The PDK used here is ASAP7 with modified .lib files: the timing, capacitance and power values were changed, while the .lef, .gds and wire RC files are unchanged. All results below are for the modified .lib, and differ from what the original PDK gives.

File: config.mk
export PLATFORM = asap7
export DESIGN_NAME = dma_seq
export DESIGN_NICKNAME = d
export VERILOG_FILES = /design/src/rtl/dma_seq_pkg.sv /design/src/rtl/dma_seq_fifo.sv /design/src/rtl/dma_seq.sv
export SDC_FILE = /design/constraint.sdc
export NUM_CORES = 1
export LEC_CHECK = 0
export BUFFER_PORTS_ARGS = -buffer_cell BUFx4_ASAP7_75t_R
export CELL_PAD_IN_SITES_DETAIL_PLACEMENT = 2
export CELL_PAD_IN_SITES_GLOBAL_PLACEMENT = 2
export CORE_MARGIN = 1.5
export CORE_UTILIZATION = 40
export CORNER = WC
export DETAILED_ROUTE_END_ITERATION = 7
export PLACE_DENSITY = 0.74
export SETUP_SLACK_MARGIN = 10.0
export SYNTH_ARGS = -nofsm -noshare
export SYNTH_HDL_FRONTEND = slang
export SYNTH_SLANG_ARGS = --single-unit
export WC_NLDM_LIB_FILES = /design/modified/asap7sc7p5t_AO_RVT_SS_nldm_211120.lib /design/modified/asap7sc7p5t_INVBUF_RVT_SS_nldm_220122.lib /design/modified/asap7sc7p5t_OA_RVT_SS_nldm_211120.lib /design/modified/asap7sc7p5t_SIMPLE_RVT_SS_nldm_211120.lib /design/modified/asap7sc7p5t_SEQ_RVT_SS_nldm_220123.lib
File: constraint.sdc
# times in ps, capacitances in fF
create_clock -name clk -period 550 [get_ports clk]
set_input_delay 82.5 -clock clk [delete_from_list [all_inputs] [get_ports clk]]
set_output_delay 82.5 -clock clk [all_outputs]
set_load 5 [all_outputs]
File: src/rtl/dma_seq_pkg.sv
// Shared definitions for the descriptor-chained DMA sequencer:
// strobe positions, descriptor geometry, byte->strobe map and FSM encoding.
package dma_seq_pkg;

  localparam int DMA_PW     = 9;
  localparam int DESC_BYTES = 9;
  localparam int DESC_W     = DESC_BYTES * 8;

  localparam int DMA_SADDRL = 0;
  localparam int DMA_SADDRH = 1;
  localparam int DMA_SADDRX = 2;
  localparam int DMA_DADDRL = 3;
  localparam int DMA_DADDRH = 4;
  localparam int DMA_DADDRX = 5;
  localparam int DMA_LEN    = 6;
  localparam int DMA_CTRL   = 7;
  localparam int DMA_NUM    = 8;

  typedef enum logic [2:0] {
    ST_IDLE,
    ST_LOAD,
    ST_LAUNCH,
    ST_WSETTLE,
    ST_WAIT
  } seq_state_t;

  // Descriptor byte index to one-hot DMA register strobe; num and ctrl swap
  // places so that the launching ctrl write is always the last one issued.
  function automatic logic [DMA_PW-1:0] byte_strb(input logic [3:0] idx);
    logic [DMA_PW-1:0] s;
    s = '0;
    case (idx)
      4'd0:    s[DMA_SADDRL] = 1'b1;
      4'd1:    s[DMA_SADDRH] = 1'b1;
      4'd2:    s[DMA_SADDRX] = 1'b1;
      4'd3:    s[DMA_DADDRL] = 1'b1;
      4'd4:    s[DMA_DADDRH] = 1'b1;
      4'd5:    s[DMA_DADDRX] = 1'b1;
      4'd6:    s[DMA_LEN]    = 1'b1;
      4'd7:    s[DMA_NUM]    = 1'b1;
      4'd8:    s[DMA_CTRL]   = 1'b1;
      default: s = '0;
    endcase
    return s;
  endfunction

endpackage

File: src/rtl/dma_seq_fifo.sv
// Descriptor FIFO: DEPTH entries of W bits, flush has priority over push/pop.
module dma_seq_fifo #(
  parameter int DEPTH = 4,
  parameter int W     = 72
) (
  input  logic                     clk,
  input  logic                     rst_n,
  input  logic                     i_push,
  input  logic                     i_pop,
  input  logic                     i_flush,
  input  logic [W-1:0]             i_data,
  output logic [W-1:0]             o_head,
  output logic [$clog2(DEPTH):0]   o_level,
  output logic                     o_full,
  output logic                     o_empty,
  output logic                     o_ovf_evt
);

  localparam int AW = $clog2(DEPTH);
  localparam logic [AW-1:0] PTR_ONE = 1;
  localparam logic [AW:0]   CNT_ONE = 1;
  localparam logic [AW:0]   CNT_MAX = (AW+1)'(DEPTH);

  logic [W-1:0]  r_mem [DEPTH];
  logic [AW-1:0] r_wptr;
  logic [AW-1:0] r_rptr;
  logic [AW:0]   r_cnt;
  logic          w_do_push;
  logic          w_do_pop;

  assign o_full    = (r_cnt == CNT_MAX);
  assign o_empty   = (r_cnt == '0);
  assign o_level   = r_cnt;
  assign o_head    = r_mem[r_rptr];
  // A simultaneous pop frees the slot the push needs, so a full queue still accepts it.
  assign w_do_push = i_push && (!o_full || i_pop) && !i_flush;
  assign w_do_pop  = i_pop && !o_empty && !i_flush;
  assign o_ovf_evt = i_push && o_full && !i_pop && !i_flush;

  always_ff @(posedge clk) begin
    if (!rst_n || i_flush) begin
      r_wptr <= '0;
      r_rptr <= '0;
      r_cnt  <= '0;
    end else begin
      if (w_do_push) r_wptr <= r_wptr + PTR_ONE;
      if (w_do_pop)  r_rptr <= r_rptr + PTR_ONE;
      case ({w_do_push, w_do_pop})
        2'b10:   r_cnt <= r_cnt + CNT_ONE;
        2'b01:   r_cnt <= r_cnt - CNT_ONE;
        default: r_cnt <= r_cnt;
      endcase
    end
  end

  always_ff @(posedge clk) begin
    if (w_do_push) r_mem[r_wptr] <= i_data;
  end

endmodule

File: src/rtl/dma_seq.sv
// Descriptor-chained sequencer: stages Z80 descriptors, replays them as DMA
// register writes and arbitrates the DMA register port with direct Z80 writes.
module dma_seq
  import dma_seq_pkg::*;
#(
  parameter int DEPTH = 4,
  parameter int PW    = DMA_PW
) (
  input  logic                   clk,
  input  logic                   rst_n,
  input  logic [7:0]             zdata,
  input  logic [PW-1:0]          zport_wr,
  input  logic                   stg_wr,
  input  logic [3:0]             stg_idx,
  input  logic                   q_push,
  input  logic                   q_flush,
  input  logic                   err_clr,
  input  logic                   dma_act,
  output logic [PW-1:0]          dmaport_wr,
  output logic [7:0]             dma_zdata,
  output logic [$clog2(DEPTH):0] q_level,
  output logic                   q_full,
  output logic                   busy,
  output logic                   chain_done,
  output logic                   z_conflict,
  output logic                   q_ovf
);

  logic [7:0]        r_stg [DESC_BYTES];
  logic [DESC_W-1:0] w_stg_img;
  logic [DESC_W-1:0] w_head;
  logic [DESC_W-1:0] r_desc;
  seq_state_t        r_state, w_nxt_state;
  logic [2:0]        r_cnt, w_nxt_cnt;
  logic [PW-1:0]     w_strb;
  logic [7:0]        w_data;
  logic              w_pop, w_done, w_empty, w_ovf_evt, w_conf_evt, w_have;
  logic [PW-1:0]     r_dmaport_wr;
  logic [7:0]        r_dma_zdata;
  logic              r_chain_done, r_z_conflict, r_q_ovf;

  always_comb begin
    w_stg_img = '0;
    for (int i = 0; i < DESC_BYTES; i++) w_stg_img[i*8 +: 8] = r_stg[i];
  end

  // Staging is written at the clock edge, so a same-cycle push sees the old image.
  always_ff @(posedge clk) begin
    if (stg_wr && (stg_idx < 4'(DESC_BYTES))) r_stg[stg_idx] <= zdata;
  end

  dma_seq_fifo #(.DEPTH(DEPTH), .W(DESC_W)) u_fifo (
    .clk      (clk),
    .rst_n    (rst_n),
    .i_push   (q_push),
    .i_pop    (w_pop),
    .i_flush  (q_flush),
    .i_data   (w_stg_img),
    .o_head   (w_head),
    .o_level  (q_level),
    .o_full   (q_full),
    .o_empty  (w_empty),
    .o_ovf_evt(w_ovf_evt)
  );

  assign w_have     = !w_empty && !q_flush;
  assign w_conf_evt = (r_state != ST_IDLE) && (zport_wr != '0);

  always_comb begin
    w_nxt_state = r_state;
    w_nxt_cnt   = r_cnt;
    w_strb      = '0;
    w_data      = r_dma_zdata;
    w_pop       = 1'b0;
    w_done      = 1'b0;
    case (r_state)
      ST_IDLE: begin
        w_strb = zport_wr;
        w_data = zdata;
        if (w_have && !dma_act && (zport_wr == '0)) begin
          w_nxt_state = ST_LOAD;
          w_nxt_cnt   = '0;
          w_pop       = 1'b1;
        end
      end
      ST_LOAD: begin
        w_strb    = byte_strb({1'b0, r_cnt});
        w_data    = r_desc[{r_cnt, 3'b000} +: 8];
        w_nxt_cnt = r_cnt + 3'd1;
        if (r_cnt == 3'd7) w_nxt_state = ST_LAUNCH;
      end
      ST_LAUNCH: begin
        w_strb      = byte_strb(4'd8);
        w_data      = r_desc[DESC_W-1 -: 8];
        w_nxt_state = ST_WSETTLE;
      end
      ST_WSETTLE: w_nxt_state = ST_WAIT;
      ST_WAIT: begin
        if (!dma_act) begin
          if (w_have) begin
            w_nxt_state = ST_LOAD;
            w_nxt_cnt   = '0;
            w_pop       = 1'b1;
          end else begin
            w_nxt_state = ST_IDLE;
            w_done      = 1'b1;
          end
        end
      end
      default: w_nxt_state = ST_IDLE;
    endcase
  end

  always_ff @(posedge clk) begin
    if (!rst_n) begin
      r_state <= ST_IDLE;
      r_cnt   <= '0;
    end else begin
      r_state <= w_nxt_state;
      r_cnt   <= w_nxt_cnt;
    end
  end

  always_ff @(posedge clk) begin
    if (w_pop) r_desc <= w_head;
  end

  // Sticky flags: a new event in the clear cycle keeps the flag set.
  always_ff @(posedge clk) begin
    if (!rst_n) begin
      r_dmaport_wr <= '0;
      r_dma_zdata  <= '0;
      r_chain_done <= 1'b0;
      r_z_conflict <= 1'b0;
      r_q_ovf      <= 1'b0;
    end else begin
      r_dmaport_wr <= w_strb;
      if (w_strb != '0) r_dma_zdata <= w_data;
      r_chain_done <= w_done;
      r_z_conflict <= w_conf_evt || (r_z_conflict && !err_clr);
      r_q_ovf      <= w_ovf_evt  || (r_q_ovf && !err_clr);
    end
  end

  assign dmaport_wr = r_dmaport_wr;
  assign dma_zdata  = r_dma_zdata;
  assign chain_done = r_chain_done;
  assign z_conflict = r_z_conflict;
  assign q_ovf      = r_q_ovf;
  assign busy       = (r_state != ST_IDLE);

endmodule

File: asap7_excerpts/config.mk
# From asap7/config.mk (excerpt)
# A value set with ?= is a default, which the design's own settings replace.
export DONT_USE_CELLS          = *x1p*_ASAP7* *xp*_ASAP7*
export DONT_USE_CELLS          += SDF* ICG*
export IO_PLACER_H             ?= M4
export IO_PLACER_V             ?= M5
export PLACE_DENSITY ?= 0.60
export MIN_ROUTING_LAYER       ?= M2
export MIN_CLK_ROUTING_LAYER   ?= M4
export MAX_ROUTING_LAYER       ?= M7
File: asap7_excerpts/tech.lef
# From asap7/lef/asap7_tech_1x_201209.lef (excerpt)
LAYER M2
  TYPE ROUTING ;
  DIRECTION HORIZONTAL ;
  WIDTH 0.018 ;
  PITCH 0.045 0.036 ;
END M2
LAYER M3
  TYPE ROUTING ;
  DIRECTION VERTICAL ;
  PITCH 0.036 ;
  WIDTH 0.018 ;
END M3
LAYER M4
  TYPE ROUTING ;
  DIRECTION HORIZONTAL ;
  PITCH 0.048 ;
  WIDTH 0.024 ;
END M4
LAYER M5
  TYPE ROUTING ;
  DIRECTION VERTICAL ;
  PITCH 0.048 ;
  WIDTH 0.024 ;
END M5
LAYER M6
  TYPE ROUTING ;
  DIRECTION HORIZONTAL ;
  PITCH 0.064 ;
  WIDTH 0.032 ;
END M6
LAYER M7
  TYPE ROUTING ;
  DIRECTION VERTICAL ;
  PITCH 0.064 ;
  WIDTH 0.032 ;
  TYPE ROUTING ;
  DIRECTION VERTICAL ;
END M7
# From asap7/lef/asap7sc7p5t_28_R_1x_220121a.lef (excerpt)
SITE asap7sc7p5t
  CLASS CORE ;
  SIZE 0.054 BY 0.270 ;
END asap7sc7p5t
File: asap7_excerpts/setRC.tcl
# From asap7/setRC.tcl (excerpt)
# kohm/um and fF/um, for estimates until the routed wires are extracted.
set_layer_rc -layer M2 -resistance 4.62311E-02 -capacitance 1.84542E-01
set_layer_rc -layer M3 -resistance 3.63251E-02 -capacitance 1.53955E-01
set_layer_rc -layer M4 -resistance 2.03083E-02 -capacitance 1.89434E-01
set_layer_rc -layer M5 -resistance 1.93005E-02 -capacitance 1.71593E-01
set_layer_rc -layer M6 -resistance 1.18619E-02 -capacitance 1.76146E-01
set_layer_rc -layer M7 -resistance 1.25311E-02 -capacitance 1.47030E-01
set_wire_rc -signal -resistance 3.23151E-02 -capacitance 1.73323E-01
set_wire_rc -clock -resistance 5.13971E-02 -capacitance 1.44549E-01
File: asap7_excerpts/modified/cells.lib
/* Modified .lib (not the original ASAP7 values) */
/* An excerpt, not the whole library; the values are the modified ones that the flow read. Cells:
   for some kinds of gate, the type with the most total area after synthesis. It also covers part of
   the worst setup path after layout. Delay tables are given for some arcs of that path, cut to the
   rows and columns near its slews and loads. Where several tables fit an arc's edges, the slowest
   sets its delay; tables that set no delay on this path are left out. The other tables are samples,
   cut to their first index points. Units and nominal conditions, the same in each file, are given
   once. Other cells, attributes and tables are omitted. */
/* /design/modified/asap7sc7p5t_AO_RVT_SS_nldm_211120.lib (modified) */
library (asap7sc7p5t_AO_RVT_SS_nldm_211120) {
  delay_model : table_lookup;
  capacitive_load_unit (1,ff);
  leakage_power_unit : "1pW";
  time_unit : "1ps";
  voltage_unit : "1V";
  nom_voltage : 0.63;
  lu_table_template (delay_template_7x7_x1) {
    variable_1 : input_net_transition;
    variable_2 : total_output_net_capacitance;
  }
  power_lut_template (power_template_7x7_x1) {
    variable_1 : input_transition_time;
    variable_2 : total_output_net_capacitance;
  }
  cell (AOI211x1_ASAP7_75t_R) {
    area : 0.17496;
    pin (Y) {
      direction : output;
      function : "(!A1 * !B * !C) + (!A2 * !B * !C)";
      max_capacitance : 46.08;
      timing () {
        related_pin : "B";
        timing_sense : negative_unate;
        timing_type : combinational;
        when : "(!A1 * A2 * !C)";
        cell_fall (delay_template_7x7_x1) {
          index_1 ("10, 20, 40");
          index_2 ("0.72, 1.44, 2.88");
          values ( \
            "14.1064, 18.0814, 25.8404", \
            "18.1926, 22.1899, 30.0219", \
            "24.8845, 30.1435, 38.4997" \
          );
        }
      }
    }
    pin (A1) {
      direction : input;
      capacitance : 0.600977;
      rise_capacitance : 0.598926;
      fall_capacitance : 0.600977;
    }
    pin (A2) {
      direction : input;
      capacitance : 0.665861;
      rise_capacitance : 0.658355;
      fall_capacitance : 0.665861;
    }
    pin (B) {
      direction : input;
      capacitance : 0.647892;
      rise_capacitance : 0.640992;
      fall_capacitance : 0.647892;
    }
    pin (C) {
      direction : input;
      capacitance : 0.714483;
      rise_capacitance : 0.714483;
      fall_capacitance : 0.712231;
    }
  }
  cell (AOI21x1_ASAP7_75t_R) {
    area : 0.11664;
    leakage_power () {
      value : 2514.19;
    }
    pin (Y) {
      direction : output;
      function : "(!A1 * !B) + (!A2 * !B)";
      max_capacitance : 23.04;
      internal_power () {
        related_pin : "B";
        when : "(!A1 * !A2)";
        rise_power (power_template_7x7_x1) {
          index_1 ("5, 10, 20");
          index_2 ("0.36, 0.72, 1.44");
          values ( \
            "0.182593, 0.184829, 0.187004", \
            "0.179447, 0.180632, 0.18371", \
            "0.175815, 0.176982, 0.178342" \
          );
        }
      }
    }
    pin (A1) {
      direction : input;
      capacitance : 0.813265;
      rise_capacitance : 0.80644;
      fall_capacitance : 0.813265;
    }
    pin (A2) {
      direction : input;
      capacitance : 0.699428;
      rise_capacitance : 0.699428;
      fall_capacitance : 0.697651;
    }
    pin (B) {
      direction : input;
      capacitance : 0.842417;
      rise_capacitance : 0.842417;
      fall_capacitance : 0.84075;
    }
  }
}
/* /design/modified/asap7sc7p5t_INVBUF_RVT_SS_nldm_220122.lib (modified) */
library (asap7sc7p5t_INVBUF_RVT_SS_nldm_211120) {
  lu_table_template (delay_template_7x7_x1) {
    variable_1 : input_net_transition;
    variable_2 : total_output_net_capacitance;
  }
  power_lut_template (power_template_7x7_x1) {
    variable_1 : input_transition_time;
    variable_2 : total_output_net_capacitance;
  }
  cell (BUFx2_ASAP7_75t_R) {
    area : 0.0729;
    leakage_power () {
      value : 4035.83;
    }
    pin (Y) {
      direction : output;
      function : "A";
      max_capacitance : 92.16;
      internal_power () {
        related_pin : "A";
        rise_power (power_template_7x7_x1) {
          index_1 ("5, 10, 20");
          index_2 ("1.44, 2.88, 5.76");
          values ( \
            "0.142411, 0.148898, 0.153974", \
            "0.140443, 0.146712, 0.151842", \
            "0.136111, 0.141423, 0.14684" \
          );
        }
      }
    }
    pin (A) {
      direction : input;
      capacitance : 0.552085;
      rise_capacitance : 0.552085;
      fall_capacitance : 0.551949;
    }
  }
  cell (BUFx6f_ASAP7_75t_R) {
    area : 0.1458;
    pin (Y) {
      direction : output;
      function : "A";
      max_capacitance : 184.32;
      timing () {
        related_pin : "A";
        timing_sense : positive_unate;
        timing_type : combinational;
        cell_rise (delay_template_7x7_x1) {
          index_1 ("40, 80, 160");
          index_2 ("23.04, 46.08, 92.16");
          values ( \
            "50.8374, 73.557, 118.765", \
            "59.5954, 82.3621, 127.515", \
            "72.0229, 94.7428, 139.861" \
          );
        }
      }
    }
    pin (A) {
      direction : input;
      capacitance : 1.21997;
      rise_capacitance : 1.21997;
      fall_capacitance : 1.21864;
    }
  }
  cell (INVx1_ASAP7_75t_R) {
    area : 0.04374;
    leakage_power () {
      value : 1159.74;
    }
    pin (Y) {
      direction : output;
      function : "!A";
      max_capacitance : 46.08;
      timing () {
        related_pin : "A";
        timing_sense : negative_unate;
        timing_type : combinational;
        cell_rise (delay_template_7x7_x1) {
          index_1 ("5, 10, 20");
          index_2 ("0.72, 1.44, 2.88");
          values ( \
            "12.8175, 18.8641, 30.8035", \
            "15.1001, 21.1884, 33.1415", \
            "19.6209, 25.8372, 37.8171" \
          );
        }
      }
    }
    pin (A) {
      direction : input;
      capacitance : 0.4688;
      rise_capacitance : 0.4688;
      fall_capacitance : 0.468271;
    }
  }
}
/* /design/modified/asap7sc7p5t_OA_RVT_SS_nldm_211120.lib (modified) */
library (asap7sc7p5t_OA_RVT_SS_nldm_211120) {
  lu_table_template (delay_template_7x7_x1) {
    variable_1 : input_net_transition;
    variable_2 : total_output_net_capacitance;
  }
  cell (OA211x2_ASAP7_75t_R) {
    area : 0.11664;
    leakage_power () {
      value : 2446.74;
    }
    pin (Y) {
      direction : output;
      function : "(A1 * B * C) + (A2 * B * C)";
      max_capacitance : 92.16;
    }
    pin (A1) {
      direction : input;
      capacitance : 0.352964;
      rise_capacitance : 0.351042;
      fall_capacitance : 0.352964;
    }
    pin (A2) {
      direction : input;
      capacitance : 0.375494;
      rise_capacitance : 0.375494;
      fall_capacitance : 0.375143;
    }
    pin (B) {
      direction : input;
      capacitance : 0.284655;
      rise_capacitance : 0.284655;
      fall_capacitance : 0.280749;
    }
    pin (C) {
      direction : input;
      capacitance : 0.292622;
      rise_capacitance : 0.292622;
      fall_capacitance : 0.28725;
    }
  }
  cell (OA21x2_ASAP7_75t_R) {
    area : 0.10206;
    pin (Y) {
      direction : output;
      function : "(A1 * B) + (A2 * B)";
      max_capacitance : 92.16;
      timing () {
        related_pin : "A2";
        timing_sense : positive_unate;
        timing_type : combinational;
        cell_rise (delay_template_7x7_x1) {
          index_1 ("80, 160");
          index_2 ("1.44, 2.88");
          values ( \
            "69.1994, 77.1774", \
            "87.7303, 95.8231" \
          );
        }
      }
    }
    pin (A1) {
      direction : input;
      capacitance : 0.400144;
      rise_capacitance : 0.396498;
      fall_capacitance : 0.400144;
    }
    pin (A2) {
      direction : input;
      capacitance : 0.423481;
      rise_capacitance : 0.423481;
      fall_capacitance : 0.422873;
    }
    pin (B) {
      direction : input;
      capacitance : 0.414654;
      rise_capacitance : 0.414654;
      fall_capacitance : 0.409927;
    }
  }
}
/* /design/modified/asap7sc7p5t_SIMPLE_RVT_SS_nldm_211120.lib (modified) */
library (asap7sc7p5t_SIMPLE_RVT_SS_nldm_211120) {
  lu_table_template (delay_template_7x7_x1) {
    variable_1 : input_net_transition;
    variable_2 : total_output_net_capacitance;
  }
  cell (AND3x1_ASAP7_75t_R) {
    area : 0.08748;
    leakage_power () {
      value : 2985.44;
    }
    pin (Y) {
      direction : output;
      function : "(A * B * C)";
      max_capacitance : 46.08;
      timing () {
        related_pin : "A";
        timing_sense : positive_unate;
        timing_type : combinational;
        cell_rise (delay_template_7x7_x1) {
          index_1 ("5, 10, 20");
          index_2 ("0.72, 1.44");
          values ( \
            "31.3921, 37.1028", \
            "32.5771, 38.2541", \
            "35.2933, 40.987" \
          );
        }
      }
    }
    pin (A) {
      direction : input;
      capacitance : 0.581588;
      rise_capacitance : 0.579869;
      fall_capacitance : 0.581588;
    }
    pin (B) {
      direction : input;
      capacitance : 0.541801;
      rise_capacitance : 0.541801;
      fall_capacitance : 0.532103;
    }
    pin (C) {
      direction : input;
      capacitance : 0.540964;
      rise_capacitance : 0.540964;
      fall_capacitance : 0.529392;
    }
  }
  cell (NAND2x1_ASAP7_75t_R) {
    area : 0.08748;
    leakage_power () {
      value : 1499.25;
    }
    pin (Y) {
      direction : output;
      function : "(!A) + (!B)";
      max_capacitance : 46.08;
      timing () {
        related_pin : "A";
        timing_sense : negative_unate;
        timing_type : combinational;
        cell_rise (delay_template_7x7_x1) {
          index_1 ("20, 40, 80, 160");
          index_2 ("0.72, 1.44, 2.88, 5.76");
          values ( \
            "19.7125, 24.3672, 33.4959, 51.5407", \
            "26.2359, 31.5666, 40.8539, 58.5422", \
            "35.4236, 42.6993, 54.6336, 73.417", \
            "48.1223, 58.1044, 74.3323, 99.8198" \
          );
        }
      }
    }
    pin (A) {
      direction : input;
      capacitance : 1.02664;
      rise_capacitance : 1.02664;
      fall_capacitance : 0.990586;
    }
    pin (B) {
      direction : input;
      capacitance : 1.02613;
      rise_capacitance : 1.02603;
      fall_capacitance : 1.02613;
    }
  }
  cell (NOR2x1_ASAP7_75t_R) {
    area : 0.08748;
    leakage_power () {
      value : 2813.26;
    }
    pin (Y) {
      direction : output;
      function : "(!A * !B)";
      max_capacitance : 46.08;
      timing () {
        related_pin : "A";
        timing_sense : negative_unate;
        timing_type : combinational;
        cell_rise (delay_template_7x7_x1) {
          index_1 ("5, 10, 20");
          index_2 ("0.72, 1.44");
          values ( \
            "14.9208, 19.8964", \
            "16.6672, 21.6797", \
            "19.6904, 24.7403" \
          );
        }
      }
    }
    pin (A) {
      direction : input;
      capacitance : 0.996617;
      rise_capacitance : 0.967878;
      fall_capacitance : 0.996617;
    }
    pin (B) {
      direction : input;
      capacitance : 1.01299;
      rise_capacitance : 1.01299;
      fall_capacitance : 1.01117;
    }
  }
  cell (OR3x1_ASAP7_75t_R) {
    area : 0.08748;
    leakage_power () {
      value : 1273.84;
    }
    pin (Y) {
      direction : output;
      function : "(A) + (B) + (C)";
      max_capacitance : 46.08;
      timing () {
        related_pin : "A";
        timing_sense : positive_unate;
        timing_type : combinational;
        cell_rise (delay_template_7x7_x1) {
          index_1 ("5, 10");
          index_2 ("0.72, 1.44");
          values ( \
            "23.486, 29.4358", \
            "25.6151, 31.5942" \
          );
        }
      }
    }
    pin (A) {
      direction : input;
      capacitance : 0.422868;
      rise_capacitance : 0.422868;
      fall_capacitance : 0.422298;
    }
    pin (B) {
      direction : input;
      capacitance : 0.393395;
      rise_capacitance : 0.388318;
      fall_capacitance : 0.393395;
    }
    pin (C) {
      direction : input;
      capacitance : 0.393796;
      rise_capacitance : 0.386917;
      fall_capacitance : 0.393796;
    }
  }
  cell (XNOR2x2_ASAP7_75t_R) {
    area : 0.16038;
    leakage_power () {
      value : 7281.51;
    }
    pin (Y) {
      direction : output;
      function : "(A * B) + (!A * !B)";
      max_capacitance : 92.16;
      timing () {
        related_pin : "A";
        timing_sense : positive_unate;
        timing_type : combinational;
        when : "B";
        cell_rise (delay_template_7x7_x1) {
          index_1 ("5, 10, 20");
          index_2 ("1.44, 2.88");
          values ( \
            "35.7707, 42.3723", \
            "37.2553, 43.8591", \
            "40.1811, 46.7728" \
          );
        }
      }
    }
    pin (A) {
      direction : input;
      capacitance : 0.84806;
      rise_capacitance : 0.847294;
      fall_capacitance : 0.84806;
    }
    pin (B) {
      direction : input;
      capacitance : 0.807264;
      rise_capacitance : 0.807264;
      fall_capacitance : 0.727229;
    }
  }
}
/* /design/modified/asap7sc7p5t_SEQ_RVT_SS_nldm_220123.lib (modified) */
library (asap7sc7p5t_SEQ_RVT_SS_nldm_220123) {
  lu_table_template (delay_template_7x7) {
    variable_1 : input_net_transition;
    variable_2 : total_output_net_capacitance;
  }
  power_lut_template (passive_power_template_7x1) {
    variable_1 : input_transition_time;
  }
  cell (DFFHQNx1_ASAP7_75t_R) {
    area : 0.2916;
    leakage_power () {
      value : 6390.93;
    }
    pin (QN) {
      direction : output;
      function : "IQN";
      max_capacitance : 46.08;
      timing () {
        related_pin : "CLK";
        timing_sense : non_unate;
        timing_type : rising_edge;
        cell_fall (delay_template_7x7) {
          index_1 ("20, 40, 80");
          index_2 ("1.44, 2.88, 5.76");
          values ( \
            "76.0646, 88.0996, 105.628", \
            "82.346, 94.3837, 111.915", \
            "92.126, 104.159, 121.688" \
          );
        }
      }
    }
    pin (CLK) {
      direction : input;
      capacitance : 0.384109;
      rise_capacitance : 0.384048;
      fall_capacitance : 0.384109;
      internal_power () {
        when : "(!D * !QN)";
        fall_power (passive_power_template_7x1) {
          index_1 ("5, 10");
          values ( \
            "0.609258, 0.606419" \
          );
        }
      }
    }
    pin (D) {
      direction : input;
      capacitance : 0.451264;
      rise_capacitance : 0.451264;
      fall_capacitance : 0.446045;
    }
    ff (IQN,IQNN) {
      clocked_on : "CLK";
      next_state : "!D";
    }
  }
}
The following results are with the modified .lib, not the original.
## Yosys cells after proc, flatten, opt, wreduce, memory -nomap -nowiden

Memory sizes are Yosys's and may differ from the RTL's. A register that Yosys moved wholly into a read port is not among the register bits.
Cells that the tools add are included.

| word-level totals | value |
|---|---|
| flip-flop bits (word level) | 33 |
| latch bits | 0 |
| bits in writable memories | 360 |
| memory bits (read-only) | 0 |
| input bits | 28 |
| output and inout bits | 25 |
| word-level logic and storage cells | 107 |
| memories kept | 2 |

Memory list:

| name | depth | bits a word | read ports | clocked after memory_dff | write ports | RTL line | source |
|---|---|---|---|---|---|---|---|
| u_fifo.r_mem | 4 | 72 | 1 | 1 | 1 | dma_seq_fifo.sv:24 | `logic [W-1:0] r_mem [DEPTH];` |
| r_stg | 9 | 8 | 9 | 0 | 1 | dma_seq.sv:29 | `logic [7:0] r_stg [DESC_BYTES];` |

| operators by class | value |
|---|---|
| $add $sub $neg | 5 |
| multiply operators | 0 |
| divide/modulo/power cells | 0 |
| $lt $le $gt $ge | 1 |
| equality and inequality tests | 18 |
| shift operators | 1 |
| mux-type cells | 29 |
| bitwise gates (word level) | 2 |
| reduce and logical (&&, ||, !) cells | 39 |

Operators by type and width:

| operator | number |
|---|---|
| 72-bit by 7-bit indexed part select with 8-bit output | 1 |
| 9-bit one-hot mux with 3 select lines | 1 |
| 8-bit one-hot mux with 3 select lines | 1 |
| 3-bit equality test (second input constant) | 6 |
| 3-bit two-way mux | 6 |
| 9-bit nonzero test | 2 |
| 1-bit two-way mux | 17 |
| 3-bit one-hot mux with 5 select lines | 1 |
| 1-bit logical AND | 14 |
| 3-bit by 2-bit equality test with 1-bit output (second input constant) | 4 |
| 3-bit logical NOT | 3 |
| 9-bit logical NOT | 1 |
| 3-bit one-hot mux with 3 select lines | 1 |
| 3-bit nonzero test | 3 |
| 2-bit inequality test (second input constant) | 4 |
| 1-bit logical NOT | 7 |
| 3-bit by 1-bit adder with 3-bit output (second input constant) | 2 |
| 3-bit by 1-bit equality test with 1-bit output (second input constant) | 2 |
| 3-bit one-hot mux with 2 select lines | 1 |
| 2-bit by 1-bit adder with 2-bit output (second input constant) | 2 |
| 1-bit logical OR | 4 |
| 4-bit less-than comparator (second input constant) | 1 |
| 4-bit AND reduction | 1 |
| 3-bit AND reduction | 1 |
| other kinds (8) | 9 |

## Logic depth before layout (Yosys ltp)

| depth | value |
|---|---|
| depth in word-level cells | 12 |
| gate-level depth with buffers | 10 |
| gate-level depth less buffers | 5 |

## Cells and area by module

Synthesis repeated with hierarchy kept, for this count alone.

| unflattened totals | value |
|---|---|
| cells, all modules | 2,911 |
| area, all modules | 345.517 µm² |

By module, submodules not included:

| module | instances | cells an instance | area an instance (µm²) | sequential area each (µm²) |
|---|---|---|---|---|
| dma_seq_fifo | 1 | 1,929 | 227.652 | 86.605 |
| dma_seq | 1 | 982 | 117.865 | 49.572 |

## Worst setup path after synthesis

OpenSTA, ideal clock, no wires.

| path | value |
|---|---|
| path kind | register to register |
| start | register u_fifo.r_cnt[2] (netlist: u_fifo.o_level[2]) |
| end | memory u_fifo.r_mem[2][14] |
| setup time | 24.8 ps |
| data arrival time | 475.4 ps |
| data required time | 525.2 ps |
| slack | 49.8 ps |
| stages on the path, launching flop included | 9 |
| buffers on the path | 3 |
| period minus slack after synthesis | 500.2 ps |
| path through | DFFHQNx1 -> INVx1 -> OA211x2 -> AOI211x1 -> BUFx6f -> BUFx6f -> AO21x1 -> OA21x2 -> BUFx3 |

| on the way | value |
|---|---|
| word-level cells in the longest chain between the ends | 12 |
| elaborated cells between the ends (all ways) | 16 |
| classes of those cells | eq/ne: 1; mux: 6; reduce/logical: 9 |

RTL lines:

| item | RTL line | source |
|---|---|---|
| start, declared | dma_seq_fifo.sv:27 | `logic [AW:0] r_cnt;` |
| start signal, assigned | dma_seq_fifo.sv:49 | `2'b10: r_cnt <= r_cnt + CNT_ONE;` |
| start signal, assigned | dma_seq_fifo.sv:50 | `2'b01: r_cnt <= r_cnt - CNT_ONE;` |
| start signal, assigned | dma_seq_fifo.sv:51 | `default: r_cnt <= r_cnt;` |
| 3-bit logical NOT | dma_seq_fifo.sv:32 | `assign o_empty = (r_cnt == '0);` |
| 1-bit logical NOT | dma_seq.sv:66 | `assign w_have = !w_empty && !q_flush;` |
| 1-bit logical AND | dma_seq.sv:66 |  |
| 1-bit logical AND (2 in series) | dma_seq.sv:80 | `if (w_have && !dma_act && (zport_wr == '0)) begin` |
| 1-bit two-way mux | dma_seq.sv:80 |  |
| 1-bit one-hot mux with 2 select lines | dma_seq.sv:76 | `case (r_state)` |
| 1-bit logical OR (*) | dma_seq_fifo.sv:36 | `assign w_do_push = i_push && (!o_full \|\| i_pop) && !i_flush;` |
| 1-bit logical AND (*) (2 in series) | dma_seq_fifo.sv:36 |  |
| 1-bit two-way mux (*) | dma_seq_fifo.sv:57 | `if (w_do_push) r_mem[r_wptr] <= i_data;` |
| 1-bit two-way mux (not written as such) (*) | dma_seq_fifo.sv:57 |  |
| end, declared | dma_seq_fifo.sv:24 |  |

Mark *: on every way between the ends. The rest lies on a longest branch, timed or not.

## Worst setup path in the final report

| path | value |
|---|---|
| start | register r_state[0] |
| end | memory u_fifo.r_mem[2][48] |

| on the way | value |
|---|---|
| word-level cells in the longest chain between the ends | 7 |
| elaborated cells between the ends (all ways) | 8 |
| classes of those cells | eq/ne: 1; mux: 3; reduce/logical: 4 |

RTL lines:

| item | RTL line | source |
|---|---|---|
| start, declared | dma_seq.sv:33 | `seq_state_t r_state, w_nxt_state;` |
| start signal, assigned | dma_seq.sv:119 | `r_state <= w_nxt_state;` |
| 3-bit equality test / 3-bit logical NOT (equally long branches) | dma_seq.sv:76 |  |
| 1-bit one-hot mux with 2 select lines (*) | dma_seq.sv:76 |  |
| 1-bit logical OR (*) | dma_seq_fifo.sv:36 |  |
| 1-bit logical AND (*) (2 in series) | dma_seq_fifo.sv:36 |  |
| 1-bit two-way mux (*) | dma_seq_fifo.sv:57 |  |
| 1-bit two-way mux (not written as such) (*) | dma_seq_fifo.sv:57 |  |

Marked as above.

## Cells and area after synthesis, for the excerpt's cell types

Cells by type:

| cell | number | area (µm²) |
|---|---|---|
| DFFHQNx1 | 465 | 135.594 |
| AOI21x1 | 291 | 33.942 |
| AOI211x1 | 146 | 25.544 |
| BUFx2 | 319 | 23.255 |
| NAND2x1 | 209 | 18.283 |
| OA211x2 | 110 | 12.830 |
| AND3x1 | 130 | 11.372 |
| OA21x2 | 101 | 10.308 |
| INVx1 | 225 | 9.842 |
| NOR2x1 | 55 | 4.811 |
| OR3x1 | 44 | 3.849 |
| BUFx6f | 9 | 1.312 |
| XNOR2x2 | 1 | 0.160 |
| types not in the excerpt (20) | 380 | 41.072 |
| all cells | 2,485 | 332.176 |

## Worst setup path after layout, arc by arc

Loads are pin plus wire capacitance. Wire resistance can move a delay away from a plain table lookup.

| start of the path | value |
|---|---|
| path kind | register to register |
| clock arrival at the launching flip-flop | 129.2 ps |

Arcs:

| cell | timing arc | transitions | wire delay to the input (ps) | slew at the input (ps) | load (fF) | arc delay (ps) |
|---|---|---|---|---|---|---|
| DFFHQNx1 | CLK to QN | rise to fall | 0.0 | 22.1 | 5.65 | 105.4 |
| NAND2x1 | A to Y | fall to rise | 0.3 | 75.9 | 1.10 | 38.2 |
| BUFx2 | A to Y | rise to rise | 0.0 | 40.2 | 2.58 | 37.2 |
| OA211x2 | A1 to Y | rise to rise | 0.1 | 22.9 | 1.02 | 56.4 |
| AOI211x1 | B to Y | rise to fall | 0.1 | 27.2 | 1.41 | 24.8 |
| BUFx6f | A to Y | fall to fall | 0.1 | 57.4 | 9.95 | 42.4 |
| NAND2x1 | A to Y | fall to rise | 2.5 | 26.2 | 3.72 | 40.9 |
| BUFx6f | A to Y | rise to rise | 0.2 | 63.2 | 31.82 | 53.2 |
| OA21x2 | A2 to Y | rise to rise | 23.9 | 109.1 | 0.73 | 72.0 |

| at the end point | value |
|---|---|
| data arrival time | 627.0 ps |
| data required time | 649.3 ps |
| slack | 22.3 ps |

The following results are with the modified .lib, not the original.
==> flow_summary.json <==
{
  "status": "finished clean",
  "diodes": 0,
  "postSynthCellCount": 2485,
  "ios": 53,
  "netlist-cell-type-count": 33,
  "drtIter0Drc": 453,
  "drv_slew": 0,
  "reg2reg_slack_ps": 22,
  "cp-end-kind": "flop",
  "synth_nets": 2513,
  "leakage_nw": 7040,
  "fp.dieW_um": 31.8,
  "dp.cells": 2505,
  "synth_most_common_cell": "DFFHQNx1",
  "ys_seq_area_share_pct": 40.8,
  "cts_tree": "built",
  "cts_hold_buffers": 0,
  "cap_violations": 0,
  "worst_clock_skew_ps": 17.3,
  "postSynthAreaPerCell_um2": 0.134,
  "syn_area_um2": 332,
  "clock_sinks": 465,
  "finalCritPeriodShare_pct": 95.9,
  "drt_wl_total_mm": 8.24,
  "cts_root_buf": "BUFx8",
  "cts_made_buffers": 25,
  "area_growth_pct": 0.632,
  "clock.fmax_ghz": 1.90,
  "ant_nets": 0,
  "cts.reportedPaths.clkPinSlew_ps": 22,
  "cts.repair.resized": 0,
  "die_y_um": 31.8,
  "synth_top_area_share_pct": 40.8,
  "reg2reg_depth": 8,
  "cts_setup_buffers": 0,
  "tightest_slew_ps": 198,
  "synthFlopType": "DFFHQNx1",
  "dpl_cell_area_um2": 324,
  "synth_warnings": 1,
  "synth_area_leaders": "DFFHQNx1, AOI21x1, AOI211x1",
  "hold_viol": 0,
  "design_area_um2": 334,
  "nets": 2294,
  "htree_levels": 1,
  "grt-ovfl-total": 0,
  "grt_start_max_net_pins": 102,
  "grt_use_total_pct": 9.60,
  "start_util_pct": 40.3,
  "die-area_um2": 1010,
  "rsz0062_at_grt": "false",
  "grt_pass1_vias": 20300,
  "first_pass_iters": 4,
  "drc": 0,
  "critPathArrivalTime_ps": 627,
  "irDropWorstVdd_uv": 2880,
  "vias_per_cell": 8.43,
  "relSlewSlack_pct": 38.1,
  "clock_latency_ps": 130,
  "fin_util_pct": 40.6,
  "synth-async-reset-ratio_pct": 0,
  "fin_ws_ps": 22.3,
  "finalPower_mw": 2.23,
  "power.density_nw_per_um2": 6680,
  "worst_ep_required_time_ps": 649,
  "netlist_top_cells_count": "DFFHQNx1, BUFx2, AOI21x1, INVx1, NAND2x1",
  "holdPathStages": 3,
  "start_kind": "flop",
  "final-instance-count-excl-fill": 2548,
  "layout-drive-gt1-share_pct": 22.1,
  "worst-setup-path-type": "flop to flop",
  "row_count": 106,
  "synth-seq-cells": 465,
  "clockBufferDepth": 3,
  "synth_top_area_cell": "DFFHQNx1",
  "place_congestion": 0.565,
  "period_minus_slack_ps": 528,
  "dp_slack_ps": -13.5,
  "core-area_um2": 824,
  "grt_pass1_wl_mm": 12.2,
  "crit_path_max_fanout": 36,
  "vias": 21500,
  "setup_viol": 0,
  "dp_hpwl_mm": 5.27,
  "hold_path.class": "primary input to flop",
  "portBuffers": 52,
  "avgRoutedWirePerCell_um": 3.23
}
## cell type report
class	count	area, µm²
Clock buffer	35	9.51
Clock inverter	8	0.554
Fill cell	4632	489
Inverter	225	9.94
Multi-Input combinational cell	1400	154
Sequential cell	465	136
Tap cell	266	7.76
Timing Repair Buffer	149	16.4
## stage by stage
step / TNS, ps / hold slack [ps]
6_report: 0 / 11.7
2_1_floorplan: 0 / 67.1
4_1_cts: 0 / 5.76
5_1_grt: 0 / 4.71
3_5_place_dp: -23.5 / 69.6
3_3_place_gp: -10.4 / 68.6
## worst paths after layout
| check | from | endpoint |
|---|---|---|
| hold / removal | dma_act | chain_done |
| setup reg to reg | r_state[0] | u_fifo.r_mem[2][48] |
| hold reg to reg | u_fifo.r_mem[2][31] | u_fifo.r_mem[2][31] |
| setup / recovery | r_state[0] | u_fifo.r_mem[2][48] |
## flip-flops by register name, summed over array words and instances (netlist names), 3 cells and up
name / count
u_fifo.r_mem: 288
r_desc: 72
r_stg: 72
dmaport_wr: 9
dma_zdata: 8
r_cnt: 3
r_state: 3
u_fifo.o_level: 3
## critical path, stage by stage (launching register included)
cell	delay, ps
DFFHQNx1	105
NAND2x1	38
BUFx2	37
OA211x2	56
AOI211x1	25
BUFx6f	42
NAND2x1	41
BUFx6f	53
OA21x2	72
## power breakdown
| group | leakage (nW) | switching, mW | total [mW] | internal (mW) |
|---|---|---|---|---|
| Clock | 450 | 0.256 | 0.554 | 0.298 |
| Combinational | 3610 | 0.114 | 0.289 | 0.172 |
| Sequential | 2980 | 0.0869 | 1.39 | 1.30 |
## per-layer routing
layer / wire length, µm / up-vias / track usage [%]
M7: 0 / - / 0
M6: 0 / 0 / 0
M5: 101 / 0 / 1.05
M4: 463 / 72 / 0.882
M3: 4120 / 794 / 20.4
M2: 3560 / 12700 / 23.9
M1: - / 7906 / -
## cells by family (layout without fill, tap and decap cells)
| kind of cell | after synthesis | after routing | share of synthesized area, % |
|---|---|---|---|
| buffers and inverters | 620 | 417 | 12.7 |
| and+or+nand+nor | 574 | 574 | 15.4 |
| xor gates and xnor gates | 1 | 1 | 0.0483 |
| AOI/OAI and AO/OA | 825 | 825 | 31.0 |
| DFF | 465 | 465 | 40.8 |
## cells in the final DEF, fill, tap and decap left out, types with 2 or more instances in the layout
cell type,Yosys,routed
DFFHQNx3,0,3
OR5x1,3,3
AO21x2,0,3
BUFx8,0,7
AND3x1,130,129
BUFx2,319,43
INVx3,0,4
INVx4,0,4
OA211x2,110,110
BUFx10,0,4
BUFx12f,11,3
AO21x1,79,76
INVx1,225,224
AOI211x1,146,146
BUFx4,0,52
BUFx6f,9,28
NAND2x1,209,209
BUFx24,0,3
BUFx5,0,10
AND4x1,34,34
AO31x2,2,2
AND2x2,61,61
AO221x1,57,57
OR4x1,7,7
AND5x1,2,2
AO32x1,11,11
NOR2x1,55,55
BUFx3,54,12
BUFx16f,0,22
DFFHQNx1,465,461
AOI21x1,291,291
OAI21x1,25,25
OR3x1,44,44
OA21x2,101,101
OR2x2,26,26
Note: power is estimated with default switching activity, not from simulation.
